File: config.mk
export PLATFORM = ihp-sg13g2
export DESIGN_NAME = dac_write_module_flat
export DESIGN_NICKNAME = d
export VERILOG_FILES = /design/src/rtl/dac_write_module_if.sv /design/src/rtl/dac_write_module.sv /design/src/flat_wrapper.sv
export SDC_FILE = /design/constraint.sdc
export NUM_CORES = 1
export LEC_CHECK = 0
export BUFFER_PORTS_ARGS = -buffer_cell sg13g2_buf_2
export CORE_MARGIN = 25
export CORE_UTILIZATION = 39
export CTS_CLUSTER_SIZE = 4
export DETAILED_ROUTE_END_ITERATION = 16
export SYNTH_ARGS = -nofsm -noshare
export SYNTH_HDL_FRONTEND = slang
export SYNTH_SLANG_ARGS = --single-unit
export TNS_END_PERCENT = 100
File: constraint.sdc
create_clock -name clk -period 1.36 [get_ports clk]
set_input_delay 0.204 -clock clk [delete_from_list [all_inputs] [get_ports clk]]
set_output_delay 0.204 -clock clk [all_outputs]
set_load 0.005 [all_outputs]
File: src/rtl/dac_write_module_if.sv
// Valid/ready sample stream from upstream DSP into the DAC write path.
interface dac_write_module_if #(
    parameter int DATA_W = 14
) ();
    logic [DATA_W-1:0] s_data;
    logic              s_valid;
    logic              s_ready;

    modport master (output s_data, output s_valid, input s_ready);
    modport slave  (input s_data, input s_valid, output s_ready);
endinterface

File: src/rtl/dac_write_module.sv
// Buffers stream words in a small FIFO and presents one per divided conversion
// period to a parallel DAC; data changes on the dac_clk falling edge.
module dac_write_module #(
    parameter int                CLK_DIV    = 4,
    parameter int                DATA_W     = 14,
    parameter int                FIFO_DEPTH = 8,
    parameter logic [DATA_W-1:0] IDLE_CODE  = 14'h2000
) (
    input  logic                          clk,
    input  logic                          rst,
    input  logic                          enable,
    dac_write_module_if.slave             s,
    output logic                          dac_clk,
    output logic [DATA_W-1:0]             dac_data,
    output logic [$clog2(FIFO_DEPTH):0]   fifo_level,
    output logic [15:0]                   underflow_cnt,
    output logic                          busy
);
    localparam int AW = $clog2(FIFO_DEPTH);
    localparam int CW = $clog2(CLK_DIV);
    localparam logic [CW-1:0] CNT_RISE = CW'(CLK_DIV / 2 - 1);
    localparam logic [CW-1:0] CNT_LAST = CW'(CLK_DIV - 1);
    localparam logic [AW:0]   LVL_FULL = (AW + 1)'(FIFO_DEPTH);

    logic [CW-1:0]     cnt;
    logic [DATA_W-1:0] mem [FIFO_DEPTH];
    logic [AW-1:0]     rd_ptr;
    logic [AW-1:0]     wr_ptr;
    logic [AW:0]       level_nxt;
    logic              fifo_empty;
    logic              pop_tick;
    logic              do_pop;
    logic              do_push;

    // s_ready depends only on the registered level, so a pop in the same
    // cycle never frees a slot for a push while full.
    assign s.s_ready = (fifo_level < LVL_FULL);

    always_comb begin
        fifo_empty = (fifo_level == '0);
        pop_tick   = enable && (cnt == CNT_LAST);
        do_pop     = pop_tick && !fifo_empty;
        do_push    = s.s_valid && s.s_ready;
        level_nxt  = fifo_level;
        case ({do_push, do_pop})
            2'b10:   level_nxt = fifo_level + 1'b1;
            2'b01:   level_nxt = fifo_level - 1'b1;
            default: level_nxt = fifo_level;
        endcase
    end

    always_ff @(posedge clk or posedge rst) begin
        if (rst) begin
            cnt     <= '0;
            dac_clk <= 1'b0;
        end else if (!enable) begin
            cnt     <= '0;
            dac_clk <= 1'b0;
        end else begin
            cnt <= (cnt == CNT_LAST) ? '0 : cnt + 1'b1;
            if (cnt == CNT_RISE)
                dac_clk <= 1'b1;
            else if (cnt == CNT_LAST)
                dac_clk <= 1'b0;
        end
    end

    always_ff @(posedge clk) begin
        if (do_push)
            mem[wr_ptr] <= s.s_data;
    end

    always_ff @(posedge clk or posedge rst) begin
        if (rst) begin
            rd_ptr        <= '0;
            wr_ptr        <= '0;
            fifo_level    <= '0;
            dac_data      <= IDLE_CODE;
            underflow_cnt <= '0;
            busy          <= 1'b0;
        end else begin
            fifo_level <= level_nxt;
            busy       <= enable && (level_nxt != '0);
            if (do_push)
                wr_ptr <= wr_ptr + 1'b1;
            if (do_pop) begin
                dac_data <= mem[rd_ptr];
                rd_ptr   <= rd_ptr + 1'b1;
            end
            // Empty at a pop tick: hold the last code and count the miss.
            if (pop_tick && fifo_empty && (underflow_cnt != '1))
                underflow_cnt <= underflow_cnt + 1'b1;
        end
    end
endmodule

File: src/flat_wrapper.sv
// flat-port wrapper written by rule: the top's interface ports become plain ports
module dac_write_module_flat 
#(
    parameter int                CLK_DIV    = 4,
    parameter int                DATA_W     = 14,
    parameter int                FIFO_DEPTH = 8,
    parameter logic [DATA_W-1:0] IDLE_CODE  = 14'h2000
)
  (clk, rst, enable, dac_clk, dac_data, fifo_level, underflow_cnt, busy, s_s_data, s_s_valid, s_s_ready);
  dac_write_module_if #(.DATA_W(DATA_W)) s_i ();
  input  logic clk;
  input  logic rst;
  input  logic enable;
  output logic dac_clk;
  output logic [DATA_W-1:0] dac_data;
  output logic [$clog2(FIFO_DEPTH):0] fifo_level;
  output logic [15:0] underflow_cnt;
  output logic busy;
  input wire logic [$bits(s_i.s_data)-1:0] s_s_data;
  input wire logic [$bits(s_i.s_valid)-1:0] s_s_valid;
  output wire logic [$bits(s_i.s_ready)-1:0] s_s_ready;
  assign s_i.s_data = s_s_data;
  assign s_i.s_valid = s_s_valid;
  assign s_s_ready = s_i.s_ready;
  dac_write_module #(.CLK_DIV(CLK_DIV), .DATA_W(DATA_W), .FIFO_DEPTH(FIFO_DEPTH), .IDLE_CODE(IDLE_CODE)) u_core (.clk(clk), .rst(rst), .enable(enable), .s(s_i), .dac_clk(dac_clk), .dac_data(dac_data), .fifo_level(fifo_level), .underflow_cnt(underflow_cnt), .busy(busy));
endmodule
# After elaboration in Yosys (flattened, before gate mapping)

Memories as Yosys holds them, arrays and structs flattened. A register that Yosys moved wholly into a read port is not among the register bits.
Index checks and enable logic that the tools add are counted.

Memories kept: 1
Output and inout bits: 37
Logic and storage cells: 38
Bits in registers: 30
Bits in writable memories: 112

Multiplexer cells: 8
$lt $le $gt $ge: 1
Equality and inequality tests: 6
Reduce and logical (&&, ||, !) cells: 9
Add/sub/neg operators: 6

Memory list:

| memory     | depth | width | read ports | clocked after Yosys merged registers in | wr ports | RTL line               | text |
|---|---|---|---|---|---|---|---|
| u_core.mem | 8     | 14    | 1          | 1                                       | 1        | dac_write_module.sv:26 | `logic [DATA_W-1:0] mem [FIFO_DEPTH];` |

Operator list:

| operator              | number |
|---|---|
| $add 16x1->16 const B | 1 |
| $ne 16x16->1 const B  | 1 |
| $pmux 4 s2            | 1 |
| $add 3x1->3 const B   | 2 |
| $logic_and 1x1->1     | 6 |
| $mux 1                | 5 |
| $add 4x1->4 const B   | 1 |
| $eq 2x1->1 const B    | 2 |
| $eq 2x2->1 const B    | 2 |
| $logic_not 4->1       | 1 |
| $lt 4x4->1 const B    | 1 |
| $mux 2                | 2 |
| $reduce_bool 4->1     | 1 |
| $sub 4x1->4 const B   | 1 |
| $ne 3x1->1 const B    | 1 |
| $add 2x1->2 const B   | 1 |
| $logic_not 1->1       | 1 |

# Longest topological paths before layout

Gate-level depths: netlist (run 1).

Depth after elaboration: 7
Mapped depth: 7

# Worst setup path after synthesis (run 1)

No wires, ideal clock.

Path kind: flip-flop to flip-flop
Start: register u_core.fifo_level[0]
End: register u_core.underflow_cnt[14]
Cell stages (with the launch flop): 6
Library setup time: 122 ps
Data required time: 1,238 ps
Slack: 103 ps
Arrival time: 1,135 ps
Cell sequence: dfrbpq_1 -> buf_16 -> or4_2 -> nor3_2 -> and4_1 -> mux2_1

Cells in the longest elaborated chain, start to end: 3

Ends and longest elaborated chain:

| item                            | RTL line               | text |
|---|---|---|
| start, declared                 | dac_write_module.sv:15 | `output logic [$clog2(FIFO_DEPTH):0] fifo_level,` |
| start signal, assigned          | dac_write_module.sv:82 | `fifo_level <= level_nxt;` |
| $logic_not 4->1                 | dac_write_module.sv:40 | `fifo_empty = (fifo_level == '0);` |
| $logic_and 1x1->1 (2 in series) | dac_write_module.sv:91 | `if (pop_tick && fifo_empty && (underflow_cnt != '1))` |
| end signal, assigned            | dac_write_module.sv:92 | `underflow_cnt <= underflow_cnt + 1'b1;` |
| end, declared                   | dac_write_module.sv:16 | `output logic [15:0] underflow_cnt,` |

No other way between the ends.
A chain may end at the register's enable or synchronous reset.

# Worst setup path in the final report (run 1)

Start: register u_core.fifo_level[2]
End: register u_core.underflow_cnt[13]

Same word-level chain as after synthesis.

==> results of run 1 <==
state kept, by name, indices dropped and copies added (netlist names):
signal	flops
u_core.mem	112
u_core.underflow_cnt	16
u_core.dac_data	14
u_core.fifo_level	4
u_core.rd_ptr	3
u_core.wr_ptr	3
u_core.cnt	2
u_core.busy	1
u_core.dac_clk	1
final cells by class:
class	count	area, um2
tie	112	813
timing repair buffer	118	1110
clock inverter	4	21.8
multi-input combinational	303	4790
fill	1771	16400
sequential	156	7640
inverter	10	54.4
clock buffer	49	1500
layer usage:
layer	global-route usage (%)	part of all wire [%]	wire, um
Metal4	0	1.3	278
Metal5	0	0	0
Metal2	13.3	53	11600
Metal3	9.18	46	10200
report_power, final:
part	total (mW)	internal (mW)	switching, mW
Clock	5.02	3.49	1.53
Sequential	6.74	6.60	0.140
Combinational	1.80	1.14	0.659
Total	13.6	11.2	2.33
cell families after synthesis:
family / count (synthesis) / synth area share (%)
AOI/OAI and AO/OA: 41 / 2.89
xor gates and xnor gates: 15 / 1.68
buffers and inverters: 57 / 4.23
DFF: 156 / 58.8
muxes: 146 / 24.7
other: 1 / 0.0559
and+or+nand+nor: 101 / 7.60
cells in the final DEF (no fill, tap or decap), types with 6 or more instances in the layout:
cell and n:
nor2b_1 18, a21oi_1 35, dfrbpq_1 156, nand4_1 10
mux2_1 118, buf_16 16, buf_1 33, inv_1 14
tiehi 112, nor4_1 6, xnor2_1 10, buf_8 38
mux4_1 28, nand3_1 8, nor2_1 21, buf_2 75
nand2_1 9
stage by stage:
step                      cell area (um2)  hold slack, ns  total power, mW
after floorplan                     13800           0.275             8.21
after global placement              14400           0.288             8.58
after detailed placement            14400           0.295             8.60
after CTS                           15900          0.0253             13.6
after global routing                15900          0.0356             14.0
final                               15900          0.0466             13.6
worst reg2reg max path, delay by kind of cell (launching register included):
kind                      cells  stage delay, ns
and+or+nand+nor               3            0.65
DFF                           1            0.22
buffers and inverters         1            0.15
xor gates and xnor gates      1            0.12
worst max-delay path by stage:
stage | endpoint | cells after the start
2_1_floorplan | u_core.underflow_cnt[14]$_DFFE_PP0P_ | 5
3_3_place_gp | u_core.mem[5][11]$_DFFE_PP_ | 6
5_1_grt | u_core.dac_data[0]$_DFFE_PP0P_ | 7
3_5_place_dp | u_core.mem[3][6]$_DFFE_PP_ | 6
6_report | u_core.underflow_cnt[13]$_DFFE_PP0P_ | 5
4_1_cts | u_core.mem[3][6]$_DFFE_PP_ | 5
timing repair:
action | in CTS | in global routing
gates resized for setup | 0 | 0
endpoints found under the setup margin | 0 | 31
setup buffers | 0 | 4
==> results.tsv, run 1 <==
metric	value	unit
outcome	finished, violations left	
violations	fanout limit	
firstDrtPassIters	4	
start_kind	register	
netlist_instances	517	
die-area	54000	um2
worst-path-buf-inv	1	
clkLatencyLatePin	0.37	ns
area.growth.synth_to_final	22.7	%
antenna_found_initial	0	
yosysWarnings	1	
vias	4448	
avgSynthCellArea	25.1	um2
maxSlewHeadroom	89.1	%
rsz0062_at_grt	no	
ys.flop_type	dfrbpq_1	
synth_top_area_share	58.8	%
synth.distinct_cells	33	
htree_levels	5	
synth.most_common_cell	dfrbpq_1	
setup_tns	0	ns
numClockSinks	156	
holdPathStages	3	
cts_tree	done	
dp_hpwl	16200	um
synth_common_cells	156 x dfrbpq_1, 118 x mux2_1, 35 x a21oi_1, 28 x buf_1, 28 x mux4_1	
grt_overflow	0	
setup_violations	0	
pre_cts_slack	0.0468	ns
first_iter_violations	203	
nets	768	
powerDensity	852	nW/um2
drive_above_1_share	19.3	%
rows	47	
r2r-start	u_core.fifo_level[2]$_DFF_PP0_	
cts_root_buf	buf_8	
cp_slowest_cell	or4_2	
hp-class	in2reg	
drv_cap	0	
synth_area	13000	um2
cpPeakStageDelay	0.29	ns
ys_seq_area_share	58.8	%
numPortBuffers	54	
fin_cells	752	
grt_max_degree	17	
grt_pass1_vias	4966	
drv_fanout	1	
min_from	enable	
postCtsHoldBufs	0	
r2r_slack	0.1	ns
die_x	232	um
crit_arrival	1.51	ns
fin_skew	0.00508	ns
fin_ws	0.0978	ns
dieHeight	232	um
fin_util	49.3	%
dp_cells	695	
core_area	32300	um2
p_leak	1130	nW
postRouteAntennaNets	0	
end_kind	register	
period_minus_slack	1.26	ns
rr_endpoint	u_core.underflow_cnt[13]$_DFFE_PP0P_	
hold_end	u_core.cnt[0]$_DFF_PP0_	
routed_wl	22100	um
drv_slew	0	
fin_crit_sh	92.8	%
clk_pin_slew	0.03	ns
critPathKind	reg2reg	
worst_pin_slew	0.273	ns
boundaryPins	55	
n_antenna_cell	0	
start_util	40.2	%
critPathTopFamily	simple AND/OR/NAND/NOR gates	
nWellTaps	0	
peakVddDrop	16.5	mV
crit_chain	or4_2, nor3_2, buf_1, nand4_1, xnor2_1	
r2r_cells	5	
hold_viol	0	
ys_ff_latch	156	
ys_top_cells_by_area	dfrbpq_1 59%, mux2_1 16%, mux4_1 8.2%, a21oi_1 2.4%, buf_1 1.6%	
vias_per_cell	5.91	
cts_max_path_buffers	3	
critical_path.startpoint	u_core.fifo_level[2]$_DFF_PP0_	
yosysTopAreaCell	dfrbpq_1	
crit_fanout	7	
drcViolationCount	0	
clock.fmax	792	MHz
gp_congestion	0.519	
post_drt_wl_per_cell	29.4	um
grt_first_pass_wirelength	34400	um
grt_usage	5.52	%
required	1.61	ns
numCtsBuffers	49	
Power figures use the tool's default switching activity.
==> run 2, diff against run 1 <==
--- a/config.mk
+++ b/config.mk
@@ -10,6 +10,7 @@
 export CORE_UTILIZATION = 39
 export CTS_CLUSTER_SIZE = 4
 export DETAILED_ROUTE_END_ITERATION = 16
+export RECOVER_POWER = 50
 export SYNTH_ARGS = -nofsm -noshare
 export SYNTH_HDL_FRONTEND = slang
 export SYNTH_SLANG_ARGS = --single-unit
==> run 2 against run 1 <==
The flow still finishes with violations (fanout limit). Global-route usage unchanged. Sequential share of layout area about the same. Die area unchanged. Clock power is essentially flat. Hold slack is the same. Sequential power barely moved. Critical path type unchanged. Largest cell class unchanged. Largest power group unchanged.
==> results.tsv, run 2 (synthesis results as in run 1) <==
metric	value	unit	change
fin_crit_sh	92.8	%	about the same
clock.fmax	792	MHz	about the same
largest_reg_flops	112		unchanged
grt_pass1_vias	4966		unchanged
r2r_slack	0.1	ns	about the same
dr_wl_metal4	278	um	unchanged
seqPwrFrac	49.7	%	about the same
drv_cap	0		unchanged
nets	768		unchanged
area.growth.synth_to_final	22.6	%	about the same
nWellTaps	0		unchanged
dp_hpwl	16200	um	unchanged
grt_first_pass_wirelength	34400	um	unchanged
wl_metal2	11600	um	about the same
hold_viol	0		unchanged
die_x	232	um	unchanged
start_util	40.2	%	unchanged
crit_fanout	7		unchanged
outcome	finished, violations left		
powerDensity	852	nW/um2	about the same
cts_root_buf	buf_8		
core_area	32300	um2	unchanged
rows	47		unchanged
start_kind	register		
post_drt_wl_per_cell	29.4	um	about the same
clkLatencyLatePin	0.37	ns	about the same
vias_per_cell	5.90		-0.18%
crit_chain	or4_2, nor3_2, buf_1, nand4_1, xnor2_1		
worst_pin_slew	0.273	ns	unchanged
final_common_cell	dfrbpq_1		
die-area	54000	um2	unchanged
end_kind	register		
firstDrtPassIters	4		unchanged
grt_max_degree	17		unchanged
drive_above_1_share	18.9	%	-0.40 points
numClockSinks	156		unchanged
route.metal3.wl	10200	um	about the same
required	1.61	ns	about the same
drv_slew	0		unchanged
rsz0062_at_grt	no		
numCtsBuffers	49		unchanged
critical_path.startpoint	u_core.fifo_level[2]$_DFF_PP0_		
nFillCells	1772		+0.056%
reg_top3	u_core.mem (112), u_core.underflow_cnt (16), u_core.dac_data (14)		
postRouteAntennaNets	0		unchanged
setup_tns	0	ns	unchanged
grt_usage	5.52	%	unchanged
cts_tree	done		
grt_overflow	0		unchanged
most-common-layout-cells	156 x dfrbpq_1, 118 x mux2_1, 112 x tiehi		
first_iter_violations	203		unchanged
cp_slowest_cell	or4_2		
vias	4440		-0.18%
hp-class	in2reg		
htree_levels	5		unchanged
cts_max_path_buffers	3		unchanged
period_minus_slack	1.26	ns	+0.00000150 ns
fin_skew	0.00508	ns	-0.00000119 ns
violations	fanout limit		
clkPwrFrac	37.0	%	about the same
pwr-share-comb	13.3	%	about the same
n_antenna_cell	0		unchanged
critPathTopFamily	simple AND/OR/NAND/NOR gates		
boundaryPins	55		unchanged
clk_pin_slew	0.03	ns	about the same
switching_power	2.33	mW	about the same
r2r-start	u_core.fifo_level[2]$_DFF_PP0_		
peakVddDrop	16.5	mV	about the same
dieHeight	232	um	unchanged
regMostFlops	u_core.mem		
setup_violations	0		unchanged
min_from	enable		
p_leak	1130	nW	about the same
critPathKind	reg2reg		
numPortBuffers	54		unchanged
crit_arrival	1.51	ns	about the same
p_int	11.2	mW	about the same
antenna_found_initial	0		unchanged
worst-path-buf-inv	1		unchanged
drcViolationCount	0		unchanged
design_power_total	13.6	mW	about the same
gp_congestion	0.519		unchanged
drv_fanout	1		unchanged
maxSlewHeadroom	89.1	%	unchanged
cpPeakStageDelay	0.29	ns	about the same
switching_share	17.2	%	about the same
routed_wl	22100	um	about the same
run 2: layout make-up:
| class | count | area (um2) | area share [%] |
|---|---|---|---|
| clock inverters | 4 | 21.8 | 0.137 |
| tie cells | 112 | 813 | 5.10 |
| flip-flops and latches | 156 | 7640 | 48.0 |
| multi-input cells | 303 | 4790 | 30.1 |
| inverters | 10 | 54.4 | 0.342 |
| repair buffers | 118 | 1100 | 6.94 |
| clock buffers | 49 | 1500 | 9.44 |
run 2: timing repair:
item                                    4_1_cts  5_1_grt
gates resized for setup                       0        0
hold buffers                                  0        0
endpoints found under the setup margin        0       31
setup buffers                                 0        4
run 2: per-stage QoR:
stage               instances  setup WS [ns]  utilization [%]  hold WS [ns]  cell area, um2
global route              752        0.00549             49.3        0.0356           15900
detailed placement        695         0.0468             44.5         0.295           14400
CTS                       748         0.0812             49.2        0.0253           15900
floorplan                 628          0.103                -         0.275           13800
finish                    752         0.0978             49.3        0.0466           15900
global placement          695         0.0900             44.5         0.288           14400
run 2: power groups by stage:
| stage | combinational [mW] | clock, mW | sequential, mW |
|---|---|---|---|
| after floorplan | 1.46 | 0 | 6.74 |
| after global placement | 1.80 | 0 | 6.78 |
| after detailed placement | 1.81 | 0 | 6.79 |
| after CTS | 1.82 | 5.08 | 6.74 |
| after global routing | 1.92 | 5.27 | 6.77 |
| final | 1.80 | 5.02 | 6.74 |
run 2: per-layer routing:
layer,up-vias,share of wire (%),global-route usage [%]
Metal5,-,0,0
Metal4,0,1.3,0
Metal3,61,46,9.18
Metal2,2018,53,13.3
Metal1,2361,-,-
run 2: worst min-delay path, delay by kind of cell:
family	cells	cell delay [ns]
buffers and inverters	2	0.14
and+or+nand+nor	1	0.04
run 2: worst paths after layout:
check	end	depth (start not counted)
setup / recovery	u_core.underflow_cnt[13]$_DFFE_PP0P_	5
hold / removal	u_core.cnt[0]$_DFF_PP0_	3
setup reg to reg	u_core.underflow_cnt[13]$_DFFE_PP0P_	5
hold reg to reg	u_core.dac_data[11]$_DFFE_PP0P_	2
max in group asynchronous	u_core.rd_ptr[0]$_DFFE_PP0P_	4
min in group asynchronous	u_core.underflow_cnt[5]$_DFFE_PP0P_	3
==> run 3, diff against run 2 <==
--- a/config.mk
+++ b/config.mk
@@ -6,6 +6,7 @@
 export NUM_CORES = 1
 export LEC_CHECK = 0
 export BUFFER_PORTS_ARGS = -buffer_cell sg13g2_buf_2
+export CORE_ASPECT_RATIO = 0.9
 export CORE_MARGIN = 25
 export CORE_UTILIZATION = 39
 export CTS_CLUSTER_SIZE = 4
==> run 3 against run 2 <==
The flow still finishes with violations (fanout limit). Final cell count up 0.80%. Highest routed layer unchanged. Critical path depth down 1. First-iteration DRC count down 6.9%. Clock skew up 0.0019 ns. Sequential share of layout area up 0.13 points. Largest cell class unchanged.
==> results.tsv, run 3 (synthesis results as in run 1) <==
metric	value	unit	change
first_iter_violations	189		-6.9%
setup_tns	0	ns	unchanged
worst-path-buf-inv	0		-1
htree_levels	5		unchanged
period_minus_slack	1.26	ns	-0.00570 ns
nFillCells	1796		+1.4%
vias_per_cell	5.79		-2.0%
hold_viol	0		unchanged
start_util	39.9	%	-0.32 points
drv_fanout	1		unchanged
die_x	242	um	+4.2%
maxSlewHeadroom	87.2	%	-1.9 points
violations	fanout limit		
n_antenna_cell	0		unchanged
start_kind	register		
antenna_found_initial	0		unchanged
final_common_cell	dfrbpq_1		
cts_tree	done		
clock.fmax	796	MHz	+0.45%
final_cell_area	15900	um2	-0.26%
numPortBuffers	54		unchanged
critPathKind	reg2reg		
grt_overflow	0		unchanged
fin_crit_sh	92.4	%	-0.42 points
drv_slew	0		unchanged
rows	45		-4.3%
reg_top3	u_core.mem (112), u_core.underflow_cnt (16), u_core.dac_data (14)		
crit_arrival	1.51	ns	about the same
grt_first_pass_wirelength	34900	um	+1.6%
end_kind	register		
core_area	32600	um2	+0.80%
worst_pin_slew	0.322	ns	+0.0487 ns
most-common-layout-cells	156 x dfrbpq_1, 118 x mux2_1, 112 x tiehi		
rsz0062_at_grt	no		
fin_skew	0.00700	ns	+0.00192 ns
regMostFlops	u_core.mem		
drive_above_1_share	13.7	%	-5.2 points
dpl_cell_area	14500	um2	+0.57%
routed_wl	22700	um	+2.7%
powerDensity	856	nW/um2	+0.42%
nWellTaps	0		unchanged
hp-class	in2reg		
cts_root_buf	buf_8		
grt_usage	5.73	%	+0.21 points
clk_pin_slew	0.02	ns	about the same
outcome	finished, violations left		
crit_fanout	6		-1
setup_violations	0		unchanged
drv_cap	0		unchanged
area.growth.synth_to_final	22.3	%	
clkLatencyLatePin	0.37	ns	about the same
grt_pass1_vias	4884		-1.7%
crit_chain	or4_2, nor4_2, nand4_1, mux2_1		
largest_reg_flops	112		unchanged
dp_hpwl	16900	um	+4.3%
numCtsBuffers	49		unchanged
die-area	54100	um2	about the same
nets	774		+0.78%
firstDrtPassIters	6		+2
boundaryPins	55		unchanged
critPathTopFamily	simple AND/OR/NAND/NOR gates		
post_drt_wl_per_cell	30.0	um	+1.9%
cts_max_path_buffers	3		unchanged
required	1.61	ns	about the same
peakVddDrop	15.2	mV	-8.1%
drcViolationCount	0		unchanged
postRouteAntennaNets	0		unchanged
cp_slowest_cell	nor4_2		
vias	4386		-1.2%
p_leak	1150	nW	+1.8%
grt_max_degree	17		unchanged
gp_congestion	0.528		+1.6%
numClockSinks	156		unchanged
cpPeakStageDelay	0.31	ns	+0.02 ns
dieHeight	223	um	-4.0%
==> run 3: cell types whose count changed in the layout (fill, tap and decap cells not counted), sizes merged <==
| cell | before | now |
|---|---|---|
| buf | 167 | 173 |
==> run 3: routing by layer <==
| metal | GRT usage (%) | vias up | wire (um) |
|---|---|---|---|
| Metal1 | - | 2373 | - |
| Metal2 | 13.7 | 1963 | 12200 |
| Metal3 | 9.65 | 50 | 10300 |
| Metal5 | 0 | - | 0 |
| Metal4 | 0.0246 | 0 | 276 |
==> run 3: cell type report <==
cell class	count	area, um2	area share, %
tie cells	112	813	5.12
flip-flops and latches	156	7640	48.1
clock inverters	4	21.8	0.137
clock buffers	49	1500	9.47
multi-input cells	303	4770	30.0
repair buffers	124	1080	6.78
inverters	10	54.4	0.343
==> run 3: timing repair <==
item / 4_1_cts / 5_1_grt
setup buffers: 0 / 5
hold buffers: 0 / 0
gates resized for setup: 0 / 1
endpoints found under the setup margin: 0 / 11
==> run 3: final timing paths <==
path | cells past startpoint | end | start | slack, ns
worst max-delay path | 4 | u_core.underflow_cnt[10]$_DFFE_PP0P_ | u_core.fifo_level[0]$_DFF_PP0_ | 0.10
worst min-delay path | 3 | u_core.cnt[0]$_DFF_PP0_ | enable | 0.05
worst max register to register | 4 | u_core.underflow_cnt[10]$_DFFE_PP0P_ | u_core.fifo_level[0]$_DFF_PP0_ | 0.10
worst min register to register | 2 | u_core.dac_data[8]$_DFFE_PP0P_ | u_core.dac_data[8]$_DFFE_PP0P_ | 0.30
max in group asynchronous | 4 | u_core.rd_ptr[2]$_DFFE_PP0P_ | rst | 0.58
min in group asynchronous | 2 | u_core.underflow_cnt[6]$_DFFE_PP0P_ | rst | 0.19
==> run 3: per-stage QoR <==
step | cells | utilization (%) | total power [mW] | setup WS [ns] | hold WS (ns)
3_3_place_gp | 700 | 44.4 | 8.64 | 0.0362 | 0.288
3_5_place_dp | 700 | 44.4 | 8.67 | 0.0218 | 0.295
5_1_grt | 758 | 48.8 | 14.0 | 0.0163 | 0.0236
6_report | 758 | 48.8 | 13.6 | 0.103 | 0.0470
2_1_floorplan | 628 | - | 8.21 | 0.103 | 0.275
4_1_cts | 753 | 49.1 | 13.7 | 0.0765 | 0.0222
==> run 3: worst reg2reg max path: stages, from the launching register on <==
cell	delay (ns)
dfrbpq_1	0.19
or4_2	0.28
nor4_2	0.31
nand4_1	0.20
mux2_1	0.16
==> run 3: power breakdown <==
part           switching [mW]  total, mW  internal [mW]
logic                   0.670       1.81           1.14
clock network            1.54       5.03           3.49
registers               0.144       6.75           6.60
